[src/rtl/ecc_148_wr_enc.sv]
// Write-side SECDED encoder: two-stage valid/ready pipeline with duplicated parity
// generation for encoder self-check. Optional error injection under ECC_148_WR_ERR_INJ_EN.

module ecc_148_cal #(
   parameter int DATA_WIDTH   = 148,
   parameter int PARITY_WIDTH = 9
) (
   input  logic                    bypass,
   input  logic [DATA_WIDTH-1:0]   data_in,
   input  logic [PARITY_WIDTH-1:0] parity_in,
   output logic [PARITY_WIDTH-1:0] parity_out
);

   localparam int HAM_WIDTH = PARITY_WIDTH - 1;

   logic [HAM_WIDTH-1:0] ham;
   logic [15:0]          pos;
   logic                 overall;

   // Data bit i occupies the i-th non-power-of-two codeword position (3,5,6,7,9,...).
   always_comb begin
      ham = '0;
      pos = 16'd3;
      for (int i = 0; i < DATA_WIDTH; i++) begin
         for (int k = 0; k < HAM_WIDTH; k++) begin
            ham[k] = ham[k] ^ (data_in[i] & pos[k]);
         end
         pos = pos + 16'd1;
         if ((pos & (pos - 16'd1)) == 16'd0) begin
            pos = pos + 16'd1;
         end
      end
   end

   assign overall    = (^data_in) ^ (^ham);
   assign parity_out = bypass ? parity_in : {overall, ham};

endmodule

module ecc_148_wr_enc #(
   parameter int DATA_WIDTH   = 148,
   parameter int PARITY_WIDTH = 9,
   parameter int CNT_WIDTH    = 8
) (
   input  logic                    clk,
   input  logic                    rst_n,
   input  logic                    ecc_fault_detc_en,
   input  logic                    in_valid,
   output logic                    in_ready,
   input  logic [DATA_WIDTH-1:0]   data_in,
`ifdef ECC_148_WR_ERR_INJ_EN
   input  logic                    inj_sbit,
   input  logic                    inj_dbit,
`endif
   output logic                    out_valid,
   input  logic                    out_ready,
   output logic [DATA_WIDTH-1:0]   data_out,
   output logic [PARITY_WIDTH-1:0] parity_out,
   output logic                    ecc_fault,
   output logic                    fault_sticky,
   output logic [CNT_WIDTH-1:0]    fault_cnt,
   input  logic                    fault_clr
);

   logic                    s1Valid_q, s1Valid_d;
   logic [DATA_WIDTH-1:0]   s1Data_q, s1Data_d;
   logic                    s2Valid_q, s2Valid_d;
   logic [DATA_WIDTH-1:0]   s2Data_q, s2Data_d;
   logic [PARITY_WIDTH-1:0] s2Par_q, s2Par_d;
   logic                    s2Fault_q, s2Fault_d;
   logic [CNT_WIDTH-1:0]    cnt_q, cnt_d;
   logic                    sticky_q, sticky_d;

   logic                    s1Adv, s2Adv;
   logic [PARITY_WIDTH-1:0] par0, par1;
   logic                    faultD;
   logic [DATA_WIDTH-1:0]   s1Word;
   logic                    outXferFault;

   ecc_148_cal #(
      .DATA_WIDTH   (DATA_WIDTH),
      .PARITY_WIDTH (PARITY_WIDTH)
   ) u_cal0 (
      .bypass     (1'b0),
      .data_in    (s1Data_q),
      .parity_in  ({PARITY_WIDTH{1'b0}}),
      .parity_out (par0)
   );

   ecc_148_cal #(
      .DATA_WIDTH   (DATA_WIDTH),
      .PARITY_WIDTH (PARITY_WIDTH)
   ) u_cal1 (
      .bypass     (1'b0),
      .data_in    (s1Data_q),
      .parity_in  ({PARITY_WIDTH{1'b0}}),
      .parity_out (par1)
   );

   assign s2Adv    = ~s2Valid_q | out_ready;
   assign s1Adv    = ~s1Valid_q | s2Adv;
   assign in_ready = s1Adv;
   assign faultD   = ecc_fault_detc_en & (par0 != par1);

`ifdef ECC_148_WR_ERR_INJ_EN
   logic [1:0]            s1Inj_q, s1Inj_d;
   logic [1:0]            injBits;
   logic [DATA_WIDTH-1:0] injMask;

   // Injection flips the emitted data only; parity was already taken from clean S1 data.
   assign injBits = s1Inj_q[1] ? 2'b11 : (s1Inj_q[0] ? 2'b01 : 2'b00);
   assign injMask = {{(DATA_WIDTH-2){1'b0}}, injBits};
   assign s1Word  = s1Data_q ^ injMask;

   always_comb begin
      s1Inj_d = s1Inj_q;
      if (s1Adv) begin
         s1Inj_d = {inj_dbit, inj_sbit};
      end
   end

   always_ff @(posedge clk) begin
      if (!rst_n) begin
         s1Inj_q <= 2'b00;
      end else begin
         s1Inj_q <= s1Inj_d;
      end
   end
`else
   assign s1Word = s1Data_q;
`endif

   // A stage reloads whenever it can advance, so bubbles propagate as well as words.
   always_comb begin
      s1Valid_d = s1Valid_q;
      s1Data_d  = s1Data_q;
      s2Valid_d = s2Valid_q;
      s2Data_d  = s2Data_q;
      s2Par_d   = s2Par_q;
      s2Fault_d = s2Fault_q;
      if (s1Adv) begin
         s1Valid_d = in_valid;
         s1Data_d  = data_in;
      end
      if (s2Adv) begin
         s2Valid_d = s1Valid_q;
         s2Data_d  = s1Word;
         s2Par_d   = par0;
         s2Fault_d = faultD;
      end
   end

   assign outXferFault = s2Valid_q & out_ready & s2Fault_q;

   // Clear beats a concurrent fault; the count saturates instead of wrapping.
   always_comb begin
      cnt_d    = cnt_q;
      sticky_d = sticky_q;
      if (fault_clr) begin
         cnt_d    = '0;
         sticky_d = 1'b0;
      end else if (outXferFault) begin
         sticky_d = 1'b1;
         if (cnt_q != {CNT_WIDTH{1'b1}}) begin
            cnt_d = cnt_q + CNT_WIDTH'(1);
         end
      end
   end

   always_ff @(posedge clk) begin
      if (!rst_n) begin
         s1Valid_q <= 1'b0;
         s1Data_q  <= '0;
         s2Valid_q <= 1'b0;
         s2Data_q  <= '0;
         s2Par_q   <= '0;
         s2Fault_q <= 1'b0;
         cnt_q     <= '0;
         sticky_q  <= 1'b0;
      end else begin
         s1Valid_q <= s1Valid_d;
         s1Data_q  <= s1Data_d;
         s2Valid_q <= s2Valid_d;
         s2Data_q  <= s2Data_d;
         s2Par_q   <= s2Par_d;
         s2Fault_q <= s2Fault_d;
         cnt_q     <= cnt_d;
         sticky_q  <= sticky_d;
      end
   end

   assign out_valid    = s2Valid_q;
   assign data_out     = s2Data_q;
   assign parity_out   = s2Par_q;
   assign ecc_fault    = s2Fault_q;
   assign fault_sticky = sticky_q;
   assign fault_cnt    = cnt_q;

endmodule
[config.mk]
export PLATFORM = ihp-sg13g2
export DESIGN_NAME = ecc_148_wr_enc
export DESIGN_NICKNAME = d
export VERILOG_FILES = /design/src/rtl/ecc_148_wr_enc.sv
export SDC_FILE = /design/constraint.sdc
export NUM_CORES = 1
export LEC_CHECK = 0
export ABC_CLOCK_PERIOD_IN_PS = 1500
export BUFFER_PORTS_ARGS = -buffer_cell sg13g2_buf_4
export CELL_PAD_IN_SITES_DETAIL_PLACEMENT = 1
export CELL_PAD_IN_SITES_GLOBAL_PLACEMENT = 1
export CORE_ASPECT_RATIO = 0.5
export CORE_MARGIN = 20
export CORE_UTILIZATION = 30
export CTS_BUF_LIST = sg13g2_buf_8
export CTS_CLUSTER_SIZE = 4
export DETAILED_ROUTE_END_ITERATION = 10
export GPL_TIMING_DRIVEN = 0
export PLACE_DENSITY_LB_ADDON = 0.1
export SYNTH_ARGS = -nofsm -noshare
export SYNTH_HDL_FRONTEND = slang
export SYNTH_SLANG_ARGS = --single-unit
[constraint.sdc]
create_clock -name clk -period 1.5 [get_ports clk]
set_input_delay 0.225 -clock clk [delete_from_list [all_inputs] [get_ports clk]]
set_output_delay 0.225 -clock clk [all_outputs]
set_load 0.01 [all_outputs]
### Yosys cells after proc, flatten, opt, wreduce, memory -nomap -nowiden

Index checks and enable logic that the tools add are counted.

* $lt $le $gt $ge: 0
* multiplexer cells: 0
* eq/ne operators: 0
* $add $sub $neg: 0
* bitwise operators: 533
* reductions and logical operators: 2
* shifts and indexed selects: 0
* div/mod/pow operators: 0
* multiply operators: 0

Operators by type and width (count)
* $xor 1x1->1: 529
* $reduce_xor 148->1: 1
* $reduce_xor 8->1: 1
* $not 1->1: 2
* $or 1x1->1: 2

* bits in writable memories: 0
* logic and storage cells: 540
* memories: 0
* register bits after elaboration: 307
* output and inout port bits: 169
* bits of input ports: 154
* ROM bits: 0
* bits in latches: 0

### Depth between registers and ports, before layout

Gate-level depths: netlist of the first run.

* depth in word-level cells: 78
* gate-level depth with buffers: 12

### By module

Synthesis of the first run repeated with hierarchy kept, for this count alone.

* cell total of the unflattened synthesis: 1707
* area total of the unflattened synthesis: 34852.8 um^2

By module, submodules not included
* ecc_148_wr_enc: instances 1, cells an instance 1067, area an instance 25639.3 um^2
* ecc_148_cal: instances 2, cells an instance 320, area an instance 4606.8 um^2

### Least setup slack after synthesis of the first run

OpenSTA, ideal clock, no wires.

* path type: register to register
* from: register s1Data_q[119]
* to: register s2Par_q[8], in the netlist parity_out[8]
* data arrival time: 1.573 ns
* buffers on the path: 1
* data required time: 1.377 ns
* setup slack: -0.196 ns
* stages on the path, launching flop included: 13
* cell sequence: dfrbpq_1 buf_8 xor2_1 xnor2_1 xnor2_1 xor2_1 xnor2_1 xnor2_1 xnor2_1 xnor2_1 xnor2_1 xnor2_1 a21oi_2

* cells in the longest elaborated chain, start to end: 17
* elaborated cells on any way between the ends: 77

RTL lines
* start: declaration: line 66 `logic [DATA_WIDTH-1:0] s1Data_q, s1Data_d;`
* start signal: assignment: line 182 `s1Data_q <= s1Data_d;`
* $xor 1x1->1 (15 in a row): line 26 `ham[k] = ham[k] ^ (data_in[i] & pos[k]);`
* $reduce_xor 8->1: line 35 `assign overall = (^data_in) ^ (^ham);`
* $xor 1x1->1 (*): line 35
* end signal: assignment: line 185 `s2Par_q <= s2Par_d;`
* end: declaration: line 69 `logic [PARITY_WIDTH-1:0] s2Par_q, s2Par_d;`

Mark *: on every way between the ends. The rest lies on a longest branch, timed or not.
A chain may end at the register's enable or synchronous reset.

### Worst setup path in the final report of the first run

* from: register s1Data_q[56]
* to: register s2Par_q[8], in the netlist parity_out[8]

* cells in the longest elaborated chain, start to end: 49
* elaborated cells on any way between the ends: 268

RTL lines (line)
* $xor 1x1->1 (47 in a row): 26
* $reduce_xor 8->1: 35
* $xor 1x1->1 (*): 35

Marks and branches as above.

==> results.yml, run 1 <==
grt:
  grt_max_degree: 17
  antenna_found_initial: 0
  grt_pass1_wl_mm: 112.6
  grt_pass1_vias: 12522
  grt_usage: 0.08241
  grt_overflow_total: 0
placed_design:
  port_buffers: 309
  place_area_um2: 36850
  place_hpwl_mm: 65.90
  placedCellCount: 2131
  globalplace.congestion: 0.5079
timing:
  hold_ws_ps: 63.10
  period_share: 1.327
  period_minus_slack_ps: 1990
  drv_fanout: 1
  hold_viol: 0
  drv_slew: 0
  setup_violations: 8
  skew_ps: 7.307
  rsz0062_at_grt: "true"
  fmax_mhz: 502.4
  finalSetupTns_ps: -2514
  slew-limit-headroom: 0.8740
  worst_pin_slew_ps: 316.0
  setup_slack_ps: -490.4
hold_path:
  hp-start: "in_valid"
  min_path_cells: 3
  whs_endpoint: "s1Valid_q$_SDFFE_PN0P_"
  hp-class: "input pin to register"
floorplanning:
  pin_count: 323
  core_area_um2: 97340
  dieArea_um2: 126900
  fp-row-count: 58
  initial_utilization: 0.3041
  die_h_um: 262.1
  die_x_um: 484.2
  tap_cells: 0
clocking:
  ctsRootBufferMaster: "buf_8"
  h-tree-depth: 4
  cts_tree: "done"
  clock-sinks: 307
  clk_latency_ps: 350
  clk_pin_slew_ps: 20
  numCtsBuffers: 94
  cts-root-to-sink-buffers: 3
yosys:
  yosysUniqueCellTypes: 20
  avgSynthCellArea_um2: 20.54
  synth-seq-area-share: 0.5081
  synthCells: 1441
  netlist_area_um2: 29600
  synth_top_cell_by_area: "dfrbpq_1"
  yosys_register_bits: 307
  synth_top_cells_by_area: "dfrbpq_1 (51%), mux2_1 (18%), xnor2_1 (14%)"
  yosys_warnings: 1
  yosysTopAreaCellShare: 0.5081
worst_setup_path:
  required_ps: 1730
  endpoint_kind: "register"
  critPathMaxFanout: 2
  crit_type: "register to register"
  worstReg2RegEnd: "parity_out[8]$_SDFFE_PN0P_"
  r2r_slack_ps: -490
  reg2reg_from: "s1Data_q[56]$_SDFFE_PN0P_"
  start_kind: "register"
  rr_worst_depth: 14
  crit_path_start: "s1Data_q[56]$_SDFFE_PN0P_"
  crit_arrival_ps: 2220
power:
  powerDensity_nw_per_um2: 651.3
  max-vdd-ir-drop_mv: 28.33
  power_w: 0.02591
  p_leak_nw: 3728
cells_and_area:
  fill_cells: 6504
  fin_nets: 2415
  final_cell_area_um2: 39790
  regArea_um2: 15070
  fin_cells: 2263
  n_antenna_cell: 0
  area_growth_pct: 34.41
  drive_above_1_share: 0.2382
  multi_input_area_um2: 12910
run_status:
  status: "finished, violations left"
  violations: "fanout limit, setup timing"
detailed_routing:
  drt-pass1-iter-count: 4
  routed_wl_mm: 80.50
  postRouteAntennaNets: 0
  via_count: 10676
  post_drt_via_cell_ratio: 4.718
  drcViolationCount: 0
  wire_per_inst_um: 35.57
  drt-initial-drc-count: 284
flow_run:
  maxCapViolations: 0
-- placed cells by master, fill, tap and decap left out, drive strengths merged --
cell type  synthesis  routed
xor2              37      37
and2             303     303
xnor2            277     277
mux2             299     299
a21oi              3       3
tiehi              1     307
inv                1       2
nor2b              3       3
nand2              5       5
buf              196     702
nor2               1       1
o21ai              6       6
dfrbpq           307     307
tielo              1      10
nand2b             1       1
-- what timing repair did --
item / 4_1_cts / 5_1_grt
hold buffers: 0 / 0
setup endpoints to repair: 209 / 122
resized for setup: 57 / 25
setup buffers: 59 / 21
pin swaps: 75 / 48
-- power by group --
group	total (W)	internal, W	switching (W)
logic	0.00651	0.00354	0.00297
registers	0.0119	0.0117	0.000189
clock network	0.00748	0.00472	0.00275
total	0.0259	0.0200	0.00591
-- worst max-delay path by stage --
| stage | end | slack, ps |
|---|---|---|
| floorplan | parity_out[8]$_SDFFE_PN0P_ | -180 |
| global placement | parity_out[8]$_SDFFE_PN0P_ | -730 |
| detailed placement | s1Data_q[133]$_SDFFE_PN0P_ | -750 |
| CTS | parity_out[8]$_SDFFE_PN0P_ | -550 |
| global route | parity_out[8]$_SDFFE_PN0P_ | -660 |
| finish | parity_out[8]$_SDFFE_PN0P_ | -490 |
-- cell usage after synthesis, drive strengths merged --
library cell  instances
o21ai                 6
xnor2               277
and2                303
inv                   1
a21oi                 3
nand2b                1
tiehi                 1
tielo                 1
nor2                  1
dfrbpq              307
xor2                 37
nor2b                 3
buf                 196
mux2                299
nand2                 5
-- metrics by stage --
stage | setup WS (ps) | util
4_1_cts | -551.2 | 0.4079
6_report | -490.4 | 0.4087
3_3_place_gp | -725.5 | 0.3736
2_1_floorplan | -180.8 | -
5_1_grt | -663.9 | 0.4087
3_5_place_dp | -748.7 | 0.3786
-- critical path, stage by stage (launching register included) --
cell and delay, ps:
dfrbpq_2 180, buf_8 70, xor2_1 90, buf_2 110, buf_2 80, xor2_1 140
xnor2_1 130, xnor2_1 180, xnor2_1 140, xnor2_1 110, xnor2_1 150, xor2_1 170
xnor2_1 120, xnor2_1 120, a21oi_2 60
-- per-layer routing --
metal	vias to the layer above	GRT usage	wire (um)
Metal1	6156	-	-
Metal2	4483	0.1971	43880
Metal3	37	0.1383	36400
Metal4	0	0	222
Metal5	-	0	0
-- state kept, by name, indices dropped and copies added (netlist names) --
signal,flops
data_out,148
parity_out,9
out_valid,1
s1Data_q,148
s1Valid_q,1
-- layout make-up --
type                            instances  area share
Tie cell                              317     0.05783
Buffer                                168     0.03913
Clock inverter                          1   0.0001368
Clock buffer                           97     0.05751
Timing Repair Buffer                  437      0.1419
Sequential cell                       307      0.3788
Multi-Input combinational cell        935      0.3245
Inverter                                1   0.0001368
-- kinds of logic (layout without fill, tap and decap cells) --
logic type,Yosys count,count (layout),synth area share
simple gates,313,313,0.09556
xor+xnor,314,314,0.1540
other cells,2,317,0.0004904
mux,299,299,0.1835
compound gates,9,9,0.002942
flops,307,307,0.5081
buf+inv,197,704,0.05547
No activity file was read; power rests on OpenSTA's default activity.
==> inputs of run 2 (changes only) <==
--- a/config.mk
+++ b/config.mk
@@ -7,8 +7,6 @@
 export LEC_CHECK = 0
 export ABC_CLOCK_PERIOD_IN_PS = 1500
 export BUFFER_PORTS_ARGS = -buffer_cell sg13g2_buf_4
-export CELL_PAD_IN_SITES_DETAIL_PLACEMENT = 1
-export CELL_PAD_IN_SITES_GLOBAL_PLACEMENT = 1
 export CORE_ASPECT_RATIO = 0.5
 export CORE_MARGIN = 20
 export CORE_UTILIZATION = 30
@@ -16,7 +14,6 @@
 export CTS_CLUSTER_SIZE = 4
 export DETAILED_ROUTE_END_ITERATION = 10
 export GPL_TIMING_DRIVEN = 0
-export PLACE_DENSITY_LB_ADDON = 0.1
 export SYNTH_ARGS = -nofsm -noshare
 export SYNTH_HDL_FRONTEND = slang
 export SYNTH_SLANG_ARGS = --single-unit
==> run 2 against run 1 <==
Against the previous run:
- the flow still finishes with violations (fanout limit, setup timing)
- sequential power about the same
- combinational power is 4.1% lower
- clock-buffer cell count unchanged
- global-route usage fell by 0.55 points
- sequential share of layout area is 0.35 points higher
- critical path depth decreased by 2
- wire length fell by 5.5%
- register-to-register slack better by 60 ps
- power is 1.4% lower
- clock power down 2%
- via count increased by 5.2%
- critical path type unchanged
==> results.yml, run 2 (same netlist as run 1, synthesis figures left out) <==
placed_design:
  dp_slack_ps: -649.2
  placedCellCount: 2131
  place_hpwl_mm: 63.34
  port_buffers: 309
  globalplace.congestion: 0.4704
worst_setup_path:
  reg2reg_from: "s1Data_q[56]$_SDFFE_PN0P_"
  rr_worst_depth: 12
  critPathMaxFanout: 2
  endpoint_kind: "register"
  start_kind: "register"
  crit_type: "register to register"
  required_ps: 1710
  worstReg2RegEnd: "parity_out[8]$_SDFFE_PN0P_"
  crit_arrival_ps: 2140
  r2r_slack_ps: -430
cells_and_area:
  fin_cells: 2234
  postLayoutCoreUtil: 0.4061
  layout_commonest_cell: "buf_4"
  area_growth_pct: 33.54
  drive_above_1_share: 0.2413
  n_antenna_cell: 0
  fin_nets: 2386
  final_cell_mix: "buf_4 (323), tiehi (307), and2_1 (303)"
timing:
  period_share: 1.288
  fmax_mhz: 517.7
  drv_fanout: 1
  hold_viol: 0
  setup_violations: 8
  worst_pin_slew_ps: 334.8
  skew_ps: 5.930
  rsz0062_at_grt: "true"
  setup_slack_ps: -431.8
  finalSetupTns_ps: -1800
  period_minus_slack_ps: 1932
  drv_slew: 0
  slew-limit-headroom: 0.8665
clocking:
  ctsRootBufferMaster: "buf_8"
  numCtsBuffers: 94
  clk_pin_slew_ps: 30
  clock-sinks: 307
  cts-root-to-sink-buffers: 3
  h-tree-depth: 4
  cts_tree: "done"
  clk_latency_ps: 340
grt:
  grt_usage: 0.07687
  grt_max_degree: 17
  grt_overflow_total: 0
  grt_pass1_vias: 12085
  antenna_found_initial: 0
  grt_pass1_wl_mm: 107.0
detailed_routing:
  wire_per_inst_um: 34.04
  drt-pass1-iter-count: 4
  postRouteAntennaNets: 0
  routed_wl_mm: 76.04
  metal3WireLength_mm: 28.70
  wl_metal2_mm: 45.91
  drcViolationCount: 0
  drt-initial-drc-count: 458
  metal4_length_mm: 1.402
  post_drt_via_cell_ratio: 5.027
  via_count: 11230
floorplanning:
  die_h_um: 262.1
  tap_cells: 0
  fp-row-count: 58
  dieArea_um2: 126900
  die_x_um: 484.2
  pin_count: 323
  initial_utilization: 0.3041
  core_area_um2: 97340
flow_run:
  maxCapViolations: 0
power:
  p_leak_nw: 3908
  power_w: 0.02554
  powerDensity_nw_per_um2: 646.2
  max-vdd-ir-drop_mv: 21.92
hold_path:
  hp-class: "input pin to register"
  whs_endpoint: "s1Valid_q$_SDFFE_PN0P_"
  min_path_cells: 3
  hp-start: "in_valid"
run_status:
  status: "finished, violations left"
  violations: "fanout limit, setup timing"
[run 2: cell count changes in the layout (fill, tap and decap cells not counted)]
cell / previous run / this run
buf_4: 324 / 323
buf_2: 74 / 57
dfrbpq_2: 18 / 39
buf_8: 117 / 114
dfrbpq_1: 289 / 268
buf_1: 187 / 179
[run 2: through the flow]
| stage | hold WS [ps] | instance area (um^2) |
|---|---|---|
| 2_1_floorplan | 293.1 | 31890 |
| 3_3_place_gp | 299.8 | 36370 |
| 3_5_place_dp | 301.0 | 36850 |
| 4_1_cts | 26.99 | 39550 |
| 5_1_grt | 16.14 | 39530 |
| 6_report | 57.75 | 39530 |
[run 2: area by class of cell]
cell class,count,area (um^2)
Multi-Input combinational cell,935,12910
Fill cell,5878,57820
Sequential cell,307,15110
Clock buffer,97,2288
Inverter,1,5.443
Clock inverter,1,5.443
Timing Repair Buffer,435,5645
Tie cell,317,2301
Buffer,141,1261
[run 2: worst max-delay path, stage by stage (launching register included)]
cell	delay [ps]
dfrbpq_2	200
xor2_1	170
buf_2	120
xor2_1	160
xnor2_1	130
xnor2_1	190
xnor2_1	140
xnor2_1	110
xnor2_1	120
xor2_1	150
xnor2_1	120
xnor2_1	110
a21oi_2	70
[run 2: metal layers]
layer   GRT usage  vias up  share of wire
Metal1          -     6092              -
Metal2     0.2118     4989           0.60
Metal3     0.1068      147           0.38
Metal4          0        2          0.018
Metal5          0        -        0.00032
[run 2: what timing repair did]
item	4_1_cts	5_1_grt
pin swaps	82	77
gates resized for setup	59	29
hold buffers	0	0
endpoints found under the setup margin	160	46
setup buffers	57	17
[run 2: worst max path at each step]
stage / endpoint / startpoint / slack (ps)
6_report: parity_out[8]$_SDFFE_PN0P_ / s1Data_q[56]$_SDFFE_PN0P_ / -430
5_1_grt: parity_out[8]$_SDFFE_PN0P_ / s1Data_q[87]$_SDFFE_PN0P_ / -570
4_1_cts: parity_out[8]$_SDFFE_PN0P_ / s1Data_q[56]$_SDFFE_PN0P_ / -440
3_5_place_dp: parity_out[8]$_SDFFE_PN0P_ / s1Data_q[142]$_SDFFE_PN0P_ / -650
3_3_place_gp: parity_out[8]$_SDFFE_PN0P_ / s1Data_q[142]$_SDFFE_PN0P_ / -610
2_1_floorplan: parity_out[8]$_SDFFE_PN0P_ / s1Data_q[119]$_SDFFE_PN0P_ / -180
[run 2: where the power goes]
group          internal [W]  switching (W)  total [W]
registers            0.0118       0.000220     0.0120
clock network       0.00472        0.00260    0.00733
logic               0.00342        0.00282    0.00624
